This run uses the ASAP7 PDK with modified .lib files. The gates' delay, capacitance and power values were changed, so the results differ from those of the original ASAP7. The other PDK files (.lef, .gds, wire RC) are unchanged.

--- src/rtl/i2c_mon_pkg.sv ---
// Shared types for the passive I2C bus monitor: FSM states and the record
// format pushed into the record FIFO.
package i2c_mon_pkg;

  localparam int REC_W = 10;

  typedef enum logic [1:0] {
    IDLE,
    BITS,
    ACK
  } mon_state_e;

  typedef struct packed {
    logic       first;
    logic       nack;
    logic [7:0] data;
  } mon_rec_t;

endpackage

--- src/rtl/i2c_mon_fifo.sv ---
// Generic synchronous first-word-fall-through FIFO with exact occupancy.
// A push while full only lands when a pop frees the head in the same cycle.
module i2c_mon_fifo #(
  parameter int WIDTH = 10,
  parameter int DEPTH = 8,
  localparam int AW = $clog2(DEPTH),
  localparam int LW = $clog2(DEPTH + 1)
) (
  input  logic             clk,
  input  logic             rst,
  input  logic             push,
  input  logic             pop,
  input  logic [WIDTH-1:0] din,
  output logic [WIDTH-1:0] dout,
  output logic [LW-1:0]    level,
  output logic             full,
  output logic             empty
);

  logic [WIDTH-1:0] mem [DEPTH];
  logic [AW-1:0]    wp;
  logic [AW-1:0]    rp;
  logic             wr;
  logic             rd;

  assign full  = (level == LW'(DEPTH));
  assign empty = (level == '0);
  assign rd    = pop && !empty;
  assign wr    = push && (!full || rd);
  assign dout  = empty ? '0 : mem[rp];

  always_ff @(posedge clk) begin
    if (wr) mem[wp] <= din;
  end

  always_ff @(posedge clk) begin
    if (rst) begin
      wp    <= '0;
      rp    <= '0;
      level <= '0;
    end else begin
      if (wr) wp <= wp + 1'b1;
      if (rd) rp <= rp + 1'b1;
      case ({wr, rd})
        2'b10:   level <= level + 1'b1;
        2'b01:   level <= level - 1'b1;
        default: level <= level;
      endcase
    end
  end

endmodule

--- src/rtl/i2c_bus_monitor.sv ---
// Passive I2C monitor: synchronises and glitch-filters SCL/SDA, decodes
// START/rSTART/STOP, bytes and ACK/NACK, and queues byte records.
module i2c_bus_monitor
  import i2c_mon_pkg::*;
#(
  parameter int SYNC_STAGES = 2,
  parameter int FILT_LEN    = 3,
  parameter int FIFO_DEPTH  = 8,
  localparam int LW = $clog2(FIFO_DEPTH + 1)
) (
  input  logic             pclk_i,
  input  logic             preset_i,
  input  logic             enable_i,
  input  logic             scl_i,
  input  logic             sda_i,
  output logic [REC_W-1:0] rec_o,
  output logic             valid_o,
  input  logic             ready_i,
  output logic [LW-1:0]    level_o,
  output logic             start_o,
  output logic             rstart_o,
  output logic             stop_o,
  output logic             abort_o,
  output logic             busy_o,
  output logic             overflow_o,
  input  logic             overflow_clr_i
);

  localparam int CW = $clog2(FILT_LEN + 1);

  // Index 0 carries SCL, index 1 carries SDA throughout.
  logic [SYNC_STAGES-1:0] scl_sync, sda_sync;
  logic [1:0]             raw_s, filt, prev;
  logic [CW-1:0]          fcnt [2];

  always_ff @(posedge pclk_i) begin
    if (preset_i) begin
      scl_sync <= '1;
      sda_sync <= '1;
    end else begin
      scl_sync <= {scl_sync[SYNC_STAGES-2:0], scl_i};
      sda_sync <= {sda_sync[SYNC_STAGES-2:0], sda_i};
    end
  end

  assign raw_s = {sda_sync[SYNC_STAGES-1], scl_sync[SYNC_STAGES-1]};

  always_ff @(posedge pclk_i) begin
    if (preset_i) begin
      filt <= '1;
      prev <= '1;
      for (int unsigned i = 0; i < 2; i++) fcnt[i] <= '0;
    end else begin
      prev <= filt;
      for (int unsigned i = 0; i < 2; i++) begin
        if (raw_s[i] != filt[i]) begin
          if (fcnt[i] == CW'(FILT_LEN - 1)) begin
            filt[i] <= raw_s[i];
            fcnt[i] <= '0;
          end else begin
            fcnt[i] <= fcnt[i] + 1'b1;
          end
        end else begin
          fcnt[i] <= '0;
        end
      end
    end
  end

  logic scl_f, sda_f, scl_q, sda_q;
  logic start_det, stop_det, scl_rise;

  assign scl_f     = filt[0];
  assign sda_f     = filt[1];
  assign scl_q     = prev[0];
  assign sda_q     = prev[1];
  assign start_det = scl_q && scl_f && sda_q && !sda_f;
  assign stop_det  = scl_q && scl_f && !sda_q && sda_f;
  assign scl_rise  = !scl_q && scl_f;

  mon_state_e state;
  logic [2:0] bcnt;
  logic [7:0] shreg;
  logic       first;
  logic       mid_byte;
  logic       push, pop, full, empty;
  mon_rec_t   push_rec;

  // The SCL rise that opens a START/STOP was already counted as a bit, so a
  // single counted edge means no real data bit has been transferred yet.
  assign mid_byte = (state == ACK) || (bcnt > 3'd1);
  assign push     = enable_i && (state == ACK) && scl_rise;
  assign push_rec = '{first: first, nack: sda_f, data: shreg};

  always_ff @(posedge pclk_i) begin
    if (preset_i) begin
      state    <= IDLE;
      bcnt     <= '0;
      shreg    <= '0;
      first    <= 1'b0;
      start_o  <= 1'b0;
      rstart_o <= 1'b0;
      stop_o   <= 1'b0;
      abort_o  <= 1'b0;
      busy_o   <= 1'b0;
    end else begin
      start_o  <= 1'b0;
      rstart_o <= 1'b0;
      stop_o   <= 1'b0;
      abort_o  <= 1'b0;
      if (!enable_i) begin
        state  <= IDLE;
        bcnt   <= '0;
        busy_o <= 1'b0;
      end else if (state != IDLE && stop_det) begin
        stop_o  <= 1'b1;
        abort_o <= mid_byte;
        busy_o  <= 1'b0;
        state   <= IDLE;
        bcnt    <= '0;
      end else if (start_det) begin
        bcnt   <= '0;
        first  <= 1'b1;
        state  <= BITS;
        busy_o <= 1'b1;
        if (state == IDLE) begin
          start_o <= 1'b1;
        end else begin
          rstart_o <= 1'b1;
          abort_o  <= mid_byte;
        end
      end else if (scl_rise) begin
        case (state)
          BITS: begin
            shreg <= {shreg[6:0], sda_f};
            bcnt  <= bcnt + 1'b1;
            if (bcnt == 3'd7) state <= ACK;
          end
          ACK: begin
            state <= BITS;
            bcnt  <= '0;
            first <= 1'b0;
          end
          default: ;
        endcase
      end
    end
  end

  assign pop     = valid_o && ready_i;
  assign valid_o = !empty;

  i2c_mon_fifo #(
    .WIDTH(REC_W),
    .DEPTH(FIFO_DEPTH)
  ) u_fifo (
    .clk  (pclk_i),
    .rst  (preset_i),
    .push (push),
    .pop  (pop),
    .din  (push_rec),
    .dout (rec_o),
    .level(level_o),
    .full (full),
    .empty(empty)
  );

  always_ff @(posedge pclk_i) begin
    if (preset_i)                   overflow_o <= 1'b0;
    else if (push && full && !pop)  overflow_o <= 1'b1;
    else if (overflow_clr_i)        overflow_o <= 1'b0;
  end

endmodule
--- config.mk ---
export PLATFORM = asap7
export DESIGN_NAME = i2c_bus_monitor
export DESIGN_NICKNAME = d
export VERILOG_FILES = /design/src/rtl/i2c_mon_pkg.sv /design/src/rtl/i2c_mon_fifo.sv /design/src/rtl/i2c_bus_monitor.sv
export SDC_FILE = /design/constraint.sdc
export NUM_CORES = 1
export LEC_CHECK = 0
export BUFFER_PORTS_ARGS = -buffer_cell BUFx2_ASAP7_75t_R
export CAP_MARGIN = 20
export CORE_MARGIN = 1.5
export CORE_UTILIZATION = 35
export CORNER = WC
export DETAILED_ROUTE_END_ITERATION = 8
export GPL_ROUTABILITY_DRIVEN = 1
export PLACE_DENSITY = 0.59
export SETUP_SLACK_MARGIN = 15.0
export SYNTH_ARGS = -nofsm -noshare
export SYNTH_HDL_FRONTEND = slang
export SYNTH_SLANG_ARGS = --single-unit
export TNS_END_PERCENT = 20
export WC_NLDM_LIB_FILES = /design/modified/asap7sc7p5t_AO_RVT_SS_nldm_211120.lib /design/modified/asap7sc7p5t_INVBUF_RVT_SS_nldm_220122.lib /design/modified/asap7sc7p5t_OA_RVT_SS_nldm_211120.lib /design/modified/asap7sc7p5t_SIMPLE_RVT_SS_nldm_211120.lib /design/modified/asap7sc7p5t_SEQ_RVT_SS_nldm_220123.lib
--- constraint.sdc ---
# times in ps, capacitances in fF
create_clock -name pclk_i -period 1610 [get_ports pclk_i]
set_input_delay 322 -clock pclk_i [delete_from_list [all_inputs] [get_ports pclk_i]]
set_output_delay 322 -clock pclk_i [all_outputs]
set_load 10 [all_outputs]
--- asap7_excerpts/config.mk ---
# Excerpt of asap7/config.mk
# The design's config.mk overrides what is set with ?=.
export DONT_USE_CELLS          = *x1p*_ASAP7* *xp*_ASAP7*
export DONT_USE_CELLS          += SDF* ICG*
export PLACE_DENSITY ?= 0.60
export MIN_ROUTING_LAYER       ?= M2
export MIN_CLK_ROUTING_LAYER   ?= M4
export MAX_ROUTING_LAYER       ?= M7
--- asap7_excerpts/tech.lef ---
# Excerpt of asap7/lef/asap7_tech_1x_201209.lef
LAYER M1
  TYPE ROUTING ;
  DIRECTION VERTICAL ;
  PITCH 0.036 ;
  WIDTH 0.018 ;
END M1
LAYER M2
  TYPE ROUTING ;
  DIRECTION HORIZONTAL ;
  WIDTH 0.018 ;
  PITCH 0.045 0.036 ;
END M2
LAYER M3
  TYPE ROUTING ;
  DIRECTION VERTICAL ;
  PITCH 0.036 ;
  WIDTH 0.018 ;
END M3
LAYER M4
  TYPE ROUTING ;
  DIRECTION HORIZONTAL ;
  PITCH 0.048 ;
  WIDTH 0.024 ;
END M4
LAYER M5
  TYPE ROUTING ;
  DIRECTION VERTICAL ;
  PITCH 0.048 ;
  WIDTH 0.024 ;
END M5
LAYER M6
  TYPE ROUTING ;
  DIRECTION HORIZONTAL ;
  PITCH 0.064 ;
  WIDTH 0.032 ;
END M6
LAYER M7
  TYPE ROUTING ;
  DIRECTION VERTICAL ;
  PITCH 0.064 ;
  WIDTH 0.032 ;
  TYPE ROUTING ;
  DIRECTION VERTICAL ;
END M7
# Excerpt of asap7/lef/asap7sc7p5t_28_R_1x_220121a.lef
SITE asap7sc7p5t
  CLASS CORE ;
  SIZE 0.054 BY 0.270 ;
END asap7sc7p5t
--- asap7_excerpts/setRC.tcl ---
# Excerpt of asap7/setRC.tcl
# Resistance in kohm and capacitance in fF, per um of wire. Final timing uses extracted values instead.
set_layer_rc -layer M2 -resistance 4.62311E-02 -capacitance 1.84542E-01
set_layer_rc -layer M3 -resistance 3.63251E-02 -capacitance 1.53955E-01
set_layer_rc -layer M4 -resistance 2.03083E-02 -capacitance 1.89434E-01
set_layer_rc -layer M5 -resistance 1.93005E-02 -capacitance 1.71593E-01
set_layer_rc -layer M6 -resistance 1.18619E-02 -capacitance 1.76146E-01
set_layer_rc -layer M7 -resistance 1.25311E-02 -capacitance 1.47030E-01
set_wire_rc -signal -resistance 3.23151E-02 -capacitance 1.73323E-01
set_wire_rc -clock -resistance 5.13971E-02 -capacitance 1.44549E-01
--- asap7_excerpts/modified/cells.lib ---
/* Modified .lib (not the original ASAP7 values) */
/* An excerpt, not the whole library; the values are the modified ones that the flow read. Cells:
   for some kinds of gate, the type with the most instances after synthesis of the first run. Some
   cells of the worst setup path after synthesis of the first run are included. Some of that path's
   arcs have their delay table, with only the index points near the path's slews and loads. Further
   tables are examples, with their first few index points only. Units and nominal conditions, the
   same in each file, are given once. Everything else is left out. */
/* /design/modified/asap7sc7p5t_AO_RVT_SS_nldm_211120.lib (modified) */
library (asap7sc7p5t_AO_RVT_SS_nldm_211120) {
  delay_model : table_lookup;
  capacitive_load_unit (1,ff);
  leakage_power_unit : "1pW";
  time_unit : "1ps";
  voltage_unit : "1V";
  nom_voltage : 0.63;
  lu_table_template (delay_template_7x7_x1) {
    variable_1 : input_net_transition;
    variable_2 : total_output_net_capacitance;
  }
  cell (AOI21x1_ASAP7_75t_R) {
    area : 0.11664;
    leakage_power () {
      value : 976.736;
    }
    pin (Y) {
      direction : output;
      function : "(!A1 * !B) + (!A2 * !B)";
      timing () {
        related_pin : "A1";
        timing_sense : negative_unate;
        timing_type : combinational;
        cell_rise (delay_template_7x7_x1) {
          index_1 ("5, 10, 20");
          index_2 ("0.36, 0.72");
          values ( \
            "13.1285, 15.8079", \
            "14.4244, 17.1234", \
            "16.8769, 19.7076" \
          );
        }
      }
    }
    pin (A1) {
      direction : input;
      capacitance : 0.813265;
    }
    pin (A2) {
      direction : input;
      capacitance : 0.699428;
    }
    pin (B) {
      direction : input;
      capacitance : 0.842417;
    }
  }
}
/* /design/modified/asap7sc7p5t_INVBUF_RVT_SS_nldm_220122.lib (modified) */
library (asap7sc7p5t_INVBUF_RVT_SS_nldm_211120) {
  lu_table_template (delay_template_7x7_x1) {
    variable_1 : input_net_transition;
    variable_2 : total_output_net_capacitance;
  }
  cell (BUFx2_ASAP7_75t_R) {
    area : 0.0729;
    leakage_power () {
      value : 1056.1;
    }
    pin (Y) {
      direction : output;
      function : "A";
      timing () {
        related_pin : "A";
        timing_sense : positive_unate;
        timing_type : combinational;
        cell_rise (delay_template_7x7_x1) {
          index_1 ("20, 40, 80, 160");
          index_2 ("11.52, 23.04");
          values ( \
            "85.1302, 134.712", \
            "94.176, 143.77", \
            "108.378, 157.809", \
            "127.886, 177.306" \
          );
        }
      }
    }
    pin (A) {
      direction : input;
      capacitance : 0.44572;
    }
  }
  cell (INVx1_ASAP7_75t_R) {
    area : 0.04374;
    leakage_power () {
      value : 339.436;
    }
    pin (Y) {
      direction : output;
      function : "!A";
      timing () {
        related_pin : "A";
        timing_sense : negative_unate;
        timing_type : combinational;
        cell_rise (delay_template_7x7_x1) {
          index_1 ("20, 40");
          index_2 ("0.72, 1.44");
          values ( \
            "24.336, 32.0461", \
            "32.2683, 42.9219" \
          );
        }
      }
    }
    pin (A) {
      direction : input;
      capacitance : 0.54404;
    }
  }
}
/* /design/modified/asap7sc7p5t_OA_RVT_SS_nldm_211120.lib (modified) */
library (asap7sc7p5t_OA_RVT_SS_nldm_211120) {
  lu_table_template (delay_template_7x7_x1) {
    variable_1 : input_net_transition;
    variable_2 : total_output_net_capacitance;
  }
  power_lut_template (power_template_7x7_x1) {
    variable_1 : input_transition_time;
    variable_2 : total_output_net_capacitance;
  }
  cell (OA21x2_ASAP7_75t_R) {
    area : 0.10206;
    leakage_power () {
      value : 1921.67;
    }
    pin (Y) {
      direction : output;
      function : "(A1 * B) + (A2 * B)";
      timing () {
        related_pin : "A1";
        timing_sense : positive_unate;
        timing_type : combinational;
        cell_rise (delay_template_7x7_x1) {
          index_1 ("5, 10");
          index_2 ("1.44, 2.88, 5.76");
          values ( \
            "41.6723, 49.6793, 63.6547", \
            "43.7852, 51.8033, 65.7832" \
          );
        }
      }
      internal_power () {
        related_pin : "B";
        when : "(!A1 * A2)";
        rise_power (power_template_7x7_x1) {
          index_1 ("5, 10");
          index_2 ("1.44, 2.88, 5.76");
          values ( \
            "0.162432, 0.169567, 0.176215", \
            "0.160159, 0.167043, 0.173806" \
          );
        }
      }
    }
    pin (A1) {
      direction : input;
      capacitance : 0.538655;
    }
    pin (A2) {
      direction : input;
      capacitance : 0.57007;
    }
    pin (B) {
      direction : input;
      capacitance : 0.558188;
    }
  }
}
/* /design/modified/asap7sc7p5t_SIMPLE_RVT_SS_nldm_211120.lib (modified) */
library (asap7sc7p5t_SIMPLE_RVT_SS_nldm_211120) {
  lu_table_template (delay_template_7x7_x1) {
    variable_1 : input_net_transition;
    variable_2 : total_output_net_capacitance;
  }
  power_lut_template (power_template_7x7_x1) {
    variable_1 : input_transition_time;
    variable_2 : total_output_net_capacitance;
  }
  cell (AND2x2_ASAP7_75t_R) {
    area : 0.08748;
    leakage_power () {
      value : 1400.25;
    }
    pin (Y) {
      direction : output;
      function : "(A * B)";
    }
    pin (A) {
      direction : input;
      capacitance : 0.460921;
    }
    pin (B) {
      direction : input;
      capacitance : 0.5051;
    }
  }
  cell (AND3x1_ASAP7_75t_R) {
    area : 0.08748;
    pin (Y) {
      direction : output;
      function : "(A * B * C)";
      timing () {
        related_pin : "A";
        timing_sense : positive_unate;
        timing_type : combinational;
        cell_rise (delay_template_7x7_x1) {
          index_1 ("80, 160");
          index_2 ("5.76, 11.52, 23.04");
          values ( \
            "140.731, 200.818, 320.203", \
            "162.386, 222.993, 342.564" \
          );
        }
      }
    }
    pin (A) {
      direction : input;
      capacitance : 0.565128;
    }
    pin (B) {
      direction : input;
      capacitance : 0.526467;
    }
    pin (C) {
      direction : input;
      capacitance : 0.525653;
    }
  }
  cell (AND4x1_ASAP7_75t_R) {
    area : 0.10206;
    pin (Y) {
      direction : output;
      function : "(A * B * C * D)";
      timing () {
        related_pin : "C";
        timing_sense : positive_unate;
        timing_type : combinational;
        cell_fall (delay_template_7x7_x1) {
          index_1 ("80, 160");
          index_2 ("0.72, 1.44, 2.88, 5.76");
          values ( \
            "70.6557, 77.7098, 90.0437, 113.282", \
            "89.4269, 97.2209, 110.107, 133.424" \
          );
        }
      }
    }
    pin (A) {
      direction : input;
      capacitance : 0.569653;
    }
    pin (B) {
      direction : input;
      capacitance : 0.526269;
    }
    pin (C) {
      direction : input;
      capacitance : 0.522528;
    }
    pin (D) {
      direction : input;
      capacitance : 0.542275;
    }
  }
  cell (FAx1_ASAP7_75t_R) {
    area : 0.20412;
    leakage_power () {
      value : 1580.74;
    }
    pin (CON) {
      direction : output;
      function : "(!A * !B) + (!A * !CI) + (!B * !CI)";
      timing () {
        related_pin : "A";
        timing_sense : negative_unate;
        timing_type : combinational;
        cell_rise (delay_template_7x7_x1) {
          index_1 ("5, 10");
          index_2 ("0.72, 1.44, 2.88");
          values ( \
            "45.5678, 60.1454, 89.0557", \
            "48.2296, 62.8518, 91.8313" \
          );
        }
      }
    }
    pin (SN) {
      direction : output;
      function : "(A * B * !CI) + (A * !B * CI) + (!A * B * CI) + (!A * !B * !CI)";
    }
    pin (A) {
      direction : input;
      capacitance : 1.47965;
    }
    pin (B) {
      direction : input;
      capacitance : 1.619;
    }
    pin (CI) {
      direction : input;
      capacitance : 1.22857;
    }
  }
  cell (NAND2x1_ASAP7_75t_R) {
    area : 0.08748;
    leakage_power () {
      value : 611.94;
    }
    pin (Y) {
      direction : output;
      function : "(!A) + (!B)";
      timing () {
        related_pin : "A";
        timing_sense : negative_unate;
        timing_type : combinational;
        cell_rise (delay_template_7x7_x1) {
          index_1 ("5, 10");
          index_2 ("0.72, 1.44, 2.88");
          values ( \
            "27.1732, 35.7894, 52.6588", \
            "30.1579, 38.8481, 55.7876" \
          );
        }
      }
      internal_power () {
        related_pin : "B";
        rise_power (power_template_7x7_x1) {
          index_1 ("5, 10");
          index_2 ("0.72, 1.44, 2.88");
          values ( \
            "0.184252, 0.190016, 0.194208", \
            "0.176685, 0.183901, 0.188899" \
          );
        }
      }
    }
    pin (A) {
      direction : input;
      capacitance : 0.961895;
    }
    pin (B) {
      direction : input;
      capacitance : 0.961422;
    }
  }
  cell (NOR2x1_ASAP7_75t_R) {
    area : 0.08748;
    leakage_power () {
      value : 1136.13;
    }
    pin (Y) {
      direction : output;
      function : "(!A * !B)";
      timing () {
        related_pin : "A";
        timing_sense : negative_unate;
        timing_type : combinational;
        cell_rise (delay_template_7x7_x1) {
          index_1 ("5, 10, 20");
          index_2 ("0.72, 1.44, 2.88");
          values ( \
            "15.4786, 20.6402, 30.8508", \
            "17.2902, 22.4902, 32.7427", \
            "20.4264, 25.6652, 35.9801" \
          );
        }
      }
    }
    pin (A) {
      direction : input;
      capacitance : 1.05303;
    }
    pin (B) {
      direction : input;
      capacitance : 1.07033;
    }
  }
  cell (OR3x1_ASAP7_75t_R) {
    area : 0.08748;
    leakage_power () {
      value : 853.235;
    }
    pin (Y) {
      direction : output;
      function : "(A) + (B) + (C)";
      timing () {
        related_pin : "A";
        timing_sense : positive_unate;
        timing_type : combinational;
        cell_rise (delay_template_7x7_x1) {
          index_1 ("5, 10");
          index_2 ("0.72, 1.44");
          values ( \
            "24.0635, 30.1596", \
            "26.245, 32.3711" \
          );
        }
      }
    }
    pin (A) {
      direction : input;
      capacitance : 0.620572;
    }
    pin (B) {
      direction : input;
      capacitance : 0.57732;
    }
    pin (C) {
      direction : input;
      capacitance : 0.577909;
    }
  }
  cell (XNOR2x2_ASAP7_75t_R) {
    area : 0.16038;
    leakage_power () {
      value : 1410.38;
    }
    pin (Y) {
      direction : output;
      function : "(A * B) + (!A * !B)";
      timing () {
        related_pin : "A";
        timing_sense : positive_unate;
        timing_type : combinational;
        when : "B";
        cell_rise (delay_template_7x7_x1) {
          index_1 ("5, 10, 20");
          index_2 ("1.44, 2.88, 5.76");
          values ( \
            "50.2724, 59.5502, 75.5806", \
            "52.3587, 61.6398, 77.6718", \
            "56.4708, 65.7348, 81.7718" \
          );
        }
      }
    }
    pin (A) {
      direction : input;
      capacitance : 0.811972;
    }
    pin (B) {
      direction : input;
      capacitance : 0.772912;
    }
  }
}
/* /design/modified/asap7sc7p5t_SEQ_RVT_SS_nldm_220123.lib (modified) */
library (asap7sc7p5t_SEQ_RVT_SS_nldm_220123) {
  lu_table_template (delay_template_7x7) {
    variable_1 : input_net_transition;
    variable_2 : total_output_net_capacitance;
  }
  power_lut_template (passive_power_template_7x1) {
    variable_1 : input_transition_time;
  }
  cell (DFFHQNx1_ASAP7_75t_R) {
    area : 0.2916;
    leakage_power () {
      value : 1951.91;
    }
    pin (QN) {
      direction : output;
      function : "IQN";
      timing () {
        related_pin : "CLK";
        timing_sense : non_unate;
        timing_type : rising_edge;
        cell_fall (delay_template_7x7) {
          index_1 ("5, 10");
          index_2 ("1.44, 2.88, 5.76");
          values ( \
            "136.735, 159.883, 193.583", \
            "139.936, 163.107, 196.817" \
          );
        }
      }
    }
    pin (CLK) {
      direction : input;
      capacitance : 0.379642;
      internal_power () {
        when : "(!D * !QN)";
        fall_power (passive_power_template_7x1) {
          index_1 ("5, 10, 20");
          values ( \
            "0.415198, 0.413263, 0.409494" \
          );
        }
      }
    }
    pin (D) {
      direction : input;
      capacitance : 0.446017;
    }
    ff (IQN,IQNN) {
      clocked_on : "CLK";
      next_state : "!D";
    }
  }
}
The following results are with the modified .lib, not the original.
### The excerpt's cells in the synthesized netlist of the first run

Instances and area
* DFFHQNx1: count 125, area of all instances 36.450 um^2
* NAND2x1: count 109, area of all instances 9.535 um^2
* INVx1: count 75, area of all instances 3.280 um^2
* OA21x2: count 51, area of all instances 5.205 um^2
* AND2x2: count 43, area of all instances 3.762 um^2
* AOI21x1: count 34, area of all instances 3.966 um^2
* BUFx2: count 34, area of all instances 2.479 um^2
* AND3x1: count 30, area of all instances 2.624 um^2
* OR3x1: count 29, area of all instances 2.537 um^2
* AND4x1: count 11, area of all instances 1.123 um^2
* NOR2x1: count 7, area of all instances 0.612 um^2
* XNOR2x2: count 3, area of all instances 0.481 um^2
* FAx1: count 1, area of all instances 0.204 um^2
* other types (20): count 111, area of all instances 13.414 um^2
* all cells: count 663, area of all instances 85.672 um^2

### Cell delays on the worst setup path before layout of the first run

OpenSTA, ideal clock, no wires.

* path type: reg-to-output
* launch clock arrival: 0.0 ps

Arcs
* DFFHQNx1: pins CLK -> QN, edge in and out rise -> fall, input transition 0.0 ps, output load 3.68 fF, arc delay 166.0 ps, arrival at the output 166.0 ps
* AND4x1: pins C -> Y, edge in and out fall -> fall, input transition 110.4 ps, output load 1.67 fF, arc delay 87.1 ps, arrival at the output 253.2 ps
* INVx1: pins A -> Y, edge in and out fall -> rise, input transition 39.3 ps, output load 1.01 fF, arc delay 36.2 ps, arrival at the output 289.4 ps
* BUFx2: pins A -> Y, edge in and out rise -> rise, input transition 42.1 ps, output load 15.07 fF, arc delay 110.2 ps, arrival at the output 399.6 ps
* AND3x1: pins A -> Y, edge in and out rise -> rise, input transition 149.8 ps, output load 10.00 fF, arc delay 204.2 ps, arrival at the output 603.8 ps

* data arrival time: 603.8 ps
* required time: 1288.0 ps
* slack: 684.2 ps

The following results are with the modified .lib, not the original.
==> metrics.csv, run 1 <==
stage,metric,value,unit
pwr,Pwr Density,2780,mW/mm2
die,# rows,57,
placement,Inst Count DP,761,
yosys,adder-cell share of the synthesized area,0.238,%
die,core box area,240,um2
worst_setup_path,Worst Setup Path Type,flip-flop to output pin,
yosys,most frequently used flop master after synthesis,DFFHQNx1,
routing,Routed M3 length,764,um
routing,drt pass-1 iters,3,
worst_setup_path,CP max-delay cell,DFFHQNx3,
clock_tree,cts bufs inserted,17,
yosys,Syn Inst Count,663,
worst_setup_path,CP Data Arrival Time,894,ps
sta,final worst-path cycle share,75.5,%
sta,fin crit period,1216,ps
sta,Hold WS,124,ps
routing,via-per-instance ratio,6.85,
hold_path,HP Class,flip-flop to flip-flop,
clock_tree,CTS max path bufs,2,
yosys,xor-xnor portion of the synthesized cell area,1.12,%
sta,Worst-Margin Slew,297,ps
sta,Worst Skew,10.4,ps
routing,DR iter-0 viols,117,
clock_tree,TritonCTS Sinks,125,
pwr,Pleak,731,nW
run,max_cap viols,0,
sta,RSZ-0062 raised after global routing,no,
yosys,simple-gate area share of the yosys netlist,26.3,%
yosys,post-synthesis compound-gate area fraction,19.7,%
die,Initial Utilization,35.7,%
clock_tree,hold-fix buffers at CTS,0,
yosys,Async SR Flop Fraction,0,%
routing,DRC violation count after routing,0,
die,# IOs,28,
clock_tree,Worst-path clk slew,29,ps
sta,Worst slew margin,7.16,%
routing,M2 WL,685,um
routing,DR WL/cell,1.96,um
yosys,Yosys cell types,33,
worst_setup_path,crit-path max FO,72,
yosys,main combinational cell family by area after synthesis,simple AND/OR/NAND/NOR gates,
finish,Util after Layout,38.7,%
yosys,sequential share of the synthesized area,42.5,%
die,die area,348,um2
finish,layout cell share with drive strength beyond 1,34.4,%
global_route,pin count of the biggest net entering global routing,73,
worst_setup_path,critical path launch point type,flip-flop,
sta,total negative slack,0,ps
sta,Max Slew Vio Count,0,
die,die height,18.6,um
clock_tree,CTS tree,done,
routing,Post-DRT Antenna Nets,0,
finish,Area growth syn-to-layout,8.42,%
global_route,grt ovf,0,
yosys,synthesis-stage register bit count,125,
placement,RePlAce Congestion,0.545,
yosys,Avg Inst Size Synth,0.129,um2
global_route,Tot GR Track Use,5.59,%
clock_tree,H-tree Lvls,4,
placement,port bufs,27,
clock_tree,clock latency on the worst-skew pair,164,ps
yosys,Yosys Warn Count,1,
finish,antenna fix cells,0,
worst_setup_path,Worst path max stage delay,239,ps
placement,dpl hpwl,1.09,mm
global_route,vias in the first global route,5046,
worst_setup_path,Critical Path RT,1288,ps
worst_setup_path,crit end category,output pin,
sta,Final Hold Vio Count,0,
clock_tree,post-CTS resize count,0,
finish,Final Instance Count excl. Fillers,795,
sta,Max Clock Freq,822,MHz
finish,NumNets Final,676,
clock_tree,Post-CTS Setup Inserts,0,
pwr,worst vdd ir,2.33,mV
routing,M4 wire length,75,um
die,DIE WIDTH,18.6,um
yosys,Mapped Nets,671,
sta,final setup fails,0,
yosys,mapped cell area,85.7,um2
routing,vias post-DR,5447,
outcome,status,"finished, final reports clean",
routing,routed wire length,1.56,mm
global_route,first-pass GRT wire length,2.50,mm
worst_setup_path,CP Cell Sequence,"BUFx6f, NAND2x1, OA211x2, OR3x1, AND3x1, BUFx2",
clock_tree,Root Buffer,BUFx4,
==> registers in the layout, indices dropped and copies added, names as in the netlist, 2 cells and up, named ones only <==
name / flops
bcnt: 3
fcnt: 4
filt: 2
prev: 2
scl_sync: 2
sda_sync: 2
shreg: 8
state: 2
u_fifo.level: 4
u_fifo.mem: 80
u_fifo.rp: 3
u_fifo.wp: 3
==> cell usage after synthesis (4+ instances only) <==
cell type / count / area, um2
AND2x2: 43 / 3.76
AND3x1: 30 / 2.62
AND4x1: 11 / 1.12
AO21x1: 7 / 0.612
AOI21x1: 34 / 3.97
BUFx2: 34 / 2.48
BUFx3: 7 / 0.612
BUFx6f: 8 / 1.17
DFFHQNx1: 125 / 36.5
INVx1: 75 / 3.28
NAND2x1: 109 / 9.54
NOR2x1: 7 / 0.612
OA211x2: 49 / 5.72
OA21x2: 51 / 5.21
OAI21x1: 5 / 0.583
OR2x2: 4 / 0.350
OR3x1: 29 / 2.54
OR4x1: 5 / 0.510
OR5x1: 9 / 1.05
==> per-stage QoR <==
| stage | power, mW | setup slack (ps) | area (um2) |
|---|---|---|---|
| detailed placement | 0.164 | 562 | 86.8 |
| global placement | 0.163 | 562 | 86.8 |
| global route | 0.265 | 364 | 92.9 |
| CTS | 0.259 | 376 | 92.7 |
| finish | 0.258 | 394 | 92.9 |
| floorplan | 0.151 | 684 | 85.7 |
==> layer usage <==
metal / part of all wire [%] / global-route usage, % / vias to the layer above
M1: - / - / 2206
M2: 44 / 12.8 / 3020
M3: 49 / 11.2 / 185
M4: 4.8 / 1.64 / 36
M5: 1.9 / 1.58 / 0
M6: 0 / 0 / 0
M7: 0 / 0 / -
==> critical path, delay by kind of cell, from the launching register on <==
kind                   cells  cell delay, ps
DFF                        1             239
buffers and inverters      2             217
and+or+nand+nor            3             171
AOI/OAI and AO/OA          1              73
==> power breakdown <==
part	switching [mW]	total (mW)	internal, mW
combinational	0.0531	0.0873	0.0338
sequential	0.00375	0.0738	0.0698
clock	0.0277	0.0970	0.0693
==> path summary, 6_finish.rpt <==
path                                      to                   start  slack [ps]  cells after the start
setup reg to reg  u_fifo.mem[7][7]$_DFFE_PP_   state[0]$_SDFFE_PP0P_         734                      5
setup / recovery                    rec_o[7]               flip-flop         394                      6
hold reg to reg       sda_sync[1]$_SDFF_PP1_  sda_sync[0]$_SDFF_PP1_         124                      1
hold / removal        sda_sync[1]$_SDFF_PP1_  sda_sync[0]$_SDFF_PP1_         124                      1
==> layout by cell type (no fill, tap or decap) <==
cell / n
OR3x1: 29
BUFx8: 1
XNOR2x2: 3
AO221x1: 1
AO21x1: 7
BUFx12f: 7
XOR2x2: 3
FAx1: 1
DFFHQNx3: 1
AND4x1: 11
OA21x2: 51
BUFx3: 11
INVx3: 4
AND2x2: 43
AO31x2: 1
AND3x1: 30
OAI21x1: 5
OAI22x1: 1
OR4x1: 5
BUFx4: 1
INVx1: 74
BUFx6f: 1
AND5x2: 1
OA211x2: 49
DFFHQNx2: 3
OR5x1: 9
OR2x2: 4
NOR3x1: 1
AOI21x1: 34
INVx4: 2
DFFHQNx1: 121
INVx2: 5
BUFx10: 16
AO32x1: 1
BUFx2: 27
AOI22x1: 1
NOR2x1: 7
NAND2x1: 109
==> layout make-up <==
cell class	count	area (um2)
clock buffers	25	5.38
clock inverters	7	0.510
fillers	1112	147
inverters	78	3.48
multi-input cells	407	40.6
flip-flops and latches	125	36.5
well taps	114	3.32
repair buffers	39	3.08
==> logic make-up (layout without fill, tap and decap cells) <==
logic type,after synthesis,in the layout
buffers and inverters,131,149
AO/OA/AOI/OAI,151,151
XOR/XNOR,6,6
flip-flops,125,125
adder cells (fa/ha/maj),1,1
AND/OR/NAND/NOR,249,249
No activity file was read; power rests on OpenSTA's default activity.
==> run 2, diff against run 1 <==
- clock period: 1610 -> 1238 ps (I/O delays scaled with it)
The following results are with the modified .lib, not the original.
==> run 2 against run 1 <==
- die area stayed put
- first-iteration DRC count is 18% lower
- clock-buffer cell count is 1 lower
- clock skew is 3.2 ps higher
- worst hold slack worse by 9.5 ps
- routed wire length is 2.3% higher
- critical path type unchanged
- largest power group unchanged
- highest routed layer unchanged
==> metrics.csv, run 2 (synthesized netlist as in run 1, its figures left out) <==
stage,metric,value,unit
finish,Regs by FF count,"u_fifo.mem x80, shreg x8",
routing,routed wire length,1.59,mm
finish,max reg flops,80,
worst_setup_path,critical path launch point type,flip-flop,
worst_setup_path,Critical Path RT,990,ps
placement,DP Area,87.4,um2
sta,Max Clock Freq,894,MHz
clock_tree,CTS max path bufs,2,
sta,final worst-path cycle share,90.4,%
routing,DR WL/cell,1.99,um
outcome,status,"finished, final reports clean",
routing,vias post-DR,5408,
sta,Worst slew margin,4.84,%
finish,most frequent cells in the layout,"124 x DFFHQNx1, 109 x NAND2x1, 74 x INVx1",
worst_setup_path,CP Data Arrival Time,871,ps
global_route,pin count of the biggest net entering global routing,81,
global_route,Tot GR Track Use,5.72,%
placement,dpl hpwl,1.09,mm
finish,NumNets Final,681,
clock_tree,Post-CTS Setup Inserts,0,
sta,fin crit period,1119,ps
die,# IOs,28,
worst_setup_path,Worst Setup Path Type,flip-flop to output pin,
clock_tree,clock latency on the worst-skew pair,166,ps
finish,Reg with most FFs,u_fifo.mem,
global_route,global routing usage on M3,11.1,%
sta,Final Hold Vio Count,0,
clock_tree,cts bufs inserted,17,
pwr,Pleak,732,nW
global_route,vias in the first global route,5056,
worst_setup_path,crit-path max FO,80,
clock_tree,H-tree Lvls,4,
finish,antenna fix cells,0,
sta,Worst-Margin Slew,305,ps
clock_tree,CTS tree,done,
placement,port bufs,27,
clock_tree,hold-fix buffers at CTS,0,
sta,RSZ-0062 raised after global routing,no,
global_route,first-pass GRT wire length,2.55,mm
global_route,most used routing layer,M2,
pwr,Pwr Density,3550,mW/mm2
clock_tree,post-CTS resize count,0,
sta,final setup fails,0,
finish,"commonest non-fill, non-tap cell in the layout",DFFHQNx1,
finish,Util after Layout,38.7,%
finish,Area growth syn-to-layout,8.51,%
die,# rows,57,
global_route,M2 usage,13.6,%
routing,via-per-instance ratio,6.77,
hold_path,HP Class,input pin to flip-flop,
die,Initial Utilization,35.7,%
clock_tree,Worst-path clk slew,30,ps
sta,Worst Skew,13.6,ps
sta,Max Slew Vio Count,0,
placement,RePlAce Congestion,0.544,
sta,setup ws final,119,ps
die,DIE WIDTH,18.6,um
clock_tree,Root Buffer,BUFx4,
routing,Post-DRT Antenna Nets,0,
global_route,grt ovf,0,
worst_setup_path,crit end category,output pin,
die,core box area,240,um2
routing,drt pass-1 iters,4,
global_route,routing usage on M4,1.78,%
routing,DRC violation count after routing,0,
die,die height,18.6,um
placement,pre-CTS WS,309,ps
pwr,worst vdd ir,2.43,mV
finish,fin area,93.0,um2
die,die area,348,um2
sta,total negative slack,0,ps
finish,layout cell share with drive strength beyond 1,34.3,%
clock_tree,TritonCTS Sinks,125,
routing,DR iter-0 viols,96,
run,max_cap viols,0,
==> run 2: area by class of cell <==
class | count | area (um2)
Tap cell | 114 | 3.32
Fill cell | 1141 | 147
Inverter | 78 | 3.48
Timing Repair Buffer | 44 | 3.51
Sequential cell | 125 | 36.5
Clock inverter | 7 | 0.627
Multi-Input combinational cell | 407 | 40.6
Clock buffer | 24 | 4.94
==> run 2: path summary, 6_finish.rpt <==
| kind | startpoint | end | slack, ps | cells after the start |
|---|---|---|---|---|
| setup / recovery | flip-flop | rec_o[4] | 119 | 6 |
| hold / removal | sda_i | sda_sync[0]$_SDFF_PP1_ | 114 | 2 |
| setup reg to reg | state[0]$_SDFFE_PP0P_ | u_fifo.mem[4][8]$_DFFE_PP_ | 355 | 6 |
| hold reg to reg | shreg[2]$_SDFFE_PP0P_ | u_fifo.mem[4][2]$_DFFE_PP_ | 127 | 1 |
==> run 2: worst max-delay path, cell delays in order (launching register included) <==
cell,delay [ps]
DFFHQNx3,163
BUFx6f,117
NAND2x1,62
OA211x2,119
OR3x1,64
AND3x1,47
BUFx2,79
==> run 2: layer usage <==
layer / part of all wire (%) / wire length [um]
M7: 0 / 0
M6: 0 / 0
M5: 1.7 / 27
M4: 5.6 / 89
M3: 49 / 774
M2: 44 / 700
==> run 2: per-stage QoR <==
stage | hold WS (ps) | cells | total power [mW]
final | 114 | 799 | 0.330
after global routing | 103 | 799 | 0.339
after CTS | 110 | 799 | 0.332
after detailed placement | 126 | 768 | 0.213
after global placement | 126 | 768 | 0.213
after floorplan | 128 | 663 | 0.196
==> run 2: where the power goes <==
part	switching, mW	internal, mW
Sequential	0.00405	0.0908
Clock	0.0361	0.0841
Combinational	0.0699	0.0441
Total	0.110	0.219
==> run 3, diff against run 2 <==
- CORE_ASPECT_RATIO: unset -> 1.4
The following results are with the modified .lib, not the original.
==> run 3 against run 2 <==
- first-iteration DRC count is 13% higher
- critical path depth did not move
- final cell count up 2.1%
- non-clock buffer count shrank 6
- clock power down 9%
- register-to-register slack improved by 4 ps
- critical endpoint is now rec_o[7]
- worst hold slack better by 4.3 ps
- highest routed layer unchanged
- sequential cell count did not move
==> metrics.csv, run 3 (synthesized netlist as in run 1, its figures left out) <==
stage,metric,value,unit
outcome,status,"finished, final reports clean",
finish,Final Instance Count excl. Fillers,816,
placement,RePlAce Congestion,0.547,
sta,final setup fails,0,
routing,routed wire length,1.58,mm
die,die area,349,um2
finish,max reg flops,80,
finish,layout cell share with drive strength beyond 1,34.1,%
placement,Inst Count DP,784,
finish,NumNets Final,675,
worst_setup_path,Critical Path RT,990,ps
clock_tree,CTS tree,done,
clock_tree,cts bufs inserted,17,
die,die height,21.5,um
finish,most frequent cells in the layout,"122 x DFFHQNx1, 109 x NAND2x1, 74 x INVx1",
worst_setup_path,crit-path max FO,80,
worst_setup_path,Worst Setup Path Type,flip-flop to output pin,
routing,vias post-DR,5390,
global_route,vias in the first global route,5131,
sta,Max Clock Freq,895,MHz
die,# IOs,28,
clock_tree,Root Buffer,BUFx4,
finish,Regs by FF count,"u_fifo.mem x80, shreg x8",
worst_setup_path,Worst path max stage delay,163,ps
worst_setup_path,CP max-delay cell,DFFHQNx3,
sta,Max Slew Vio Count,0,
routing,via-per-instance ratio,6.61,
sta,total negative slack,0,ps
worst_setup_path,R2R setup slack,359,ps
sta,Final Hold Vio Count,0,
worst_setup_path,critical path launch point type,flip-flop,
global_route,Tot GR Track Use,5.65,%
die,# rows,68,
sta,RSZ-0062 raised after global routing,no,
routing,drt pass-1 iters,3,
run,max_cap viols,0,
worst_setup_path,crit end category,output pin,
placement,pre-CTS WS,313,ps
global_route,pin count of the biggest net entering global routing,81,
finish,Area growth syn-to-layout,8.05,%
placement,DP Area,87.5,um2
routing,DR WL/cell,1.94,um
sta,final worst-path cycle share,90.2,%
sta,Worst Skew,10.1,ps
sta,setup ws final,121,ps
die,core box area,242,um2
worst_setup_path,CP Data Arrival Time,870,ps
finish,fin area,92.6,um2
hold_path,HP Class,input pin to flip-flop,
clock_tree,clock latency on the worst-skew pair,164,ps
pwr,Pwr Density,3440,mW/mm2
clock_tree,post-CTS resize count,0,
routing,M4 wire length,72,um
routing,DR iter-0 viols,108,
clock_tree,Post-CTS Setup Inserts,0,
finish,"commonest non-fill, non-tap cell in the layout",DFFHQNx1,
worst_setup_path,CP Cell Sequence,"BUFx6f, NAND2x1, OA211x2, OR3x1, AND3x1, BUFx2",
routing,DRC violation count after routing,0,
clock_tree,CTS max path bufs,2,
finish,Reg with most FFs,u_fifo.mem,
global_route,grt ovf,0,
placement,port bufs,27,
clock_tree,Worst-path clk slew,28,ps
sta,Worst slew margin,11.3,%
sta,Worst-Margin Slew,284,ps
pwr,Pleak,717,nW
die,DIE WIDTH,16.2,um
clock_tree,hold-fix buffers at CTS,0,
pwr,worst vdd ir,0.922,mV
sta,fin crit period,1117,ps
routing,Post-DRT Antenna Nets,0,
clock_tree,TritonCTS Sinks,125,
routing,Routed M3 length,876,um
die,Initial Utilization,35.4,%
placement,dpl hpwl,1.14,mm
clock_tree,H-tree Lvls,4,
routing,M2 WL,599,um
global_route,first-pass GRT wire length,2.51,mm
finish,antenna fix cells,0,
run 3: path summary, 6_finish.rpt:
kind | cells past startpoint | startpoint | endpoint
worst min register to register | 1 | scl_sync[0]$_SDFF_PP1_ | scl_sync[1]$_SDFF_PP1_
worst max register to register | 5 | state[0]$_SDFFE_PP0P_ | u_fifo.mem[2][7]$_DFFE_PP_
worst max-delay path | 6 | flip-flop | rec_o[7]
worst min-delay path | 2 | sda_i | sda_sync[0]$_SDFF_PP1_
run 3: cell type report:
class	instances	area [um2]
timing repair buffer	38	2.99
tap	136	3.97
fill	1177	149
clock inverter	6	0.394
sequential	125	36.5
inverter	78	3.48
multi-input combinational	407	40.6
clock buffer	26	4.64
run 3: report_power, final:
part           total, mW  switching [mW]  leakage (nW)  internal [mW]
Clock              0.109          0.0323          54.2         0.0769
Combinational      0.114          0.0697           427         0.0438
Sequential        0.0951         0.00401           236         0.0909
run 3: worst max-delay path, delay by kind of cell, from the launching register on:
kind            cells  cell delay (ps)
buf+inv             2              204
simple gates        3              175
flops               1              163
compound gates      1              117
run 3: layer usage:
metal / share of wire [%] / GRT usage, % / up-vias
M1: - / - / 2204
M2: 38 / 10.9 / 2974
M3: 55 / 12.8 / 184
M4: 4.6 / 1.71 / 28
M5: 2.0 / 1.67 / 0
M6: 0 / 0 / 0
M7: 0 / 0 / -
run 3: per-stage QoR:
stage	utilization, %	power [mW]	hold slack (ps)
2_1_floorplan	-	0.196	128
6_report	38.3	0.318	119
3_3_place_gp	36.2	0.212	129
3_5_place_dp	36.2	0.213	130
5_1_grt	38.3	0.327	107
4_1_cts	38.3	0.320	113
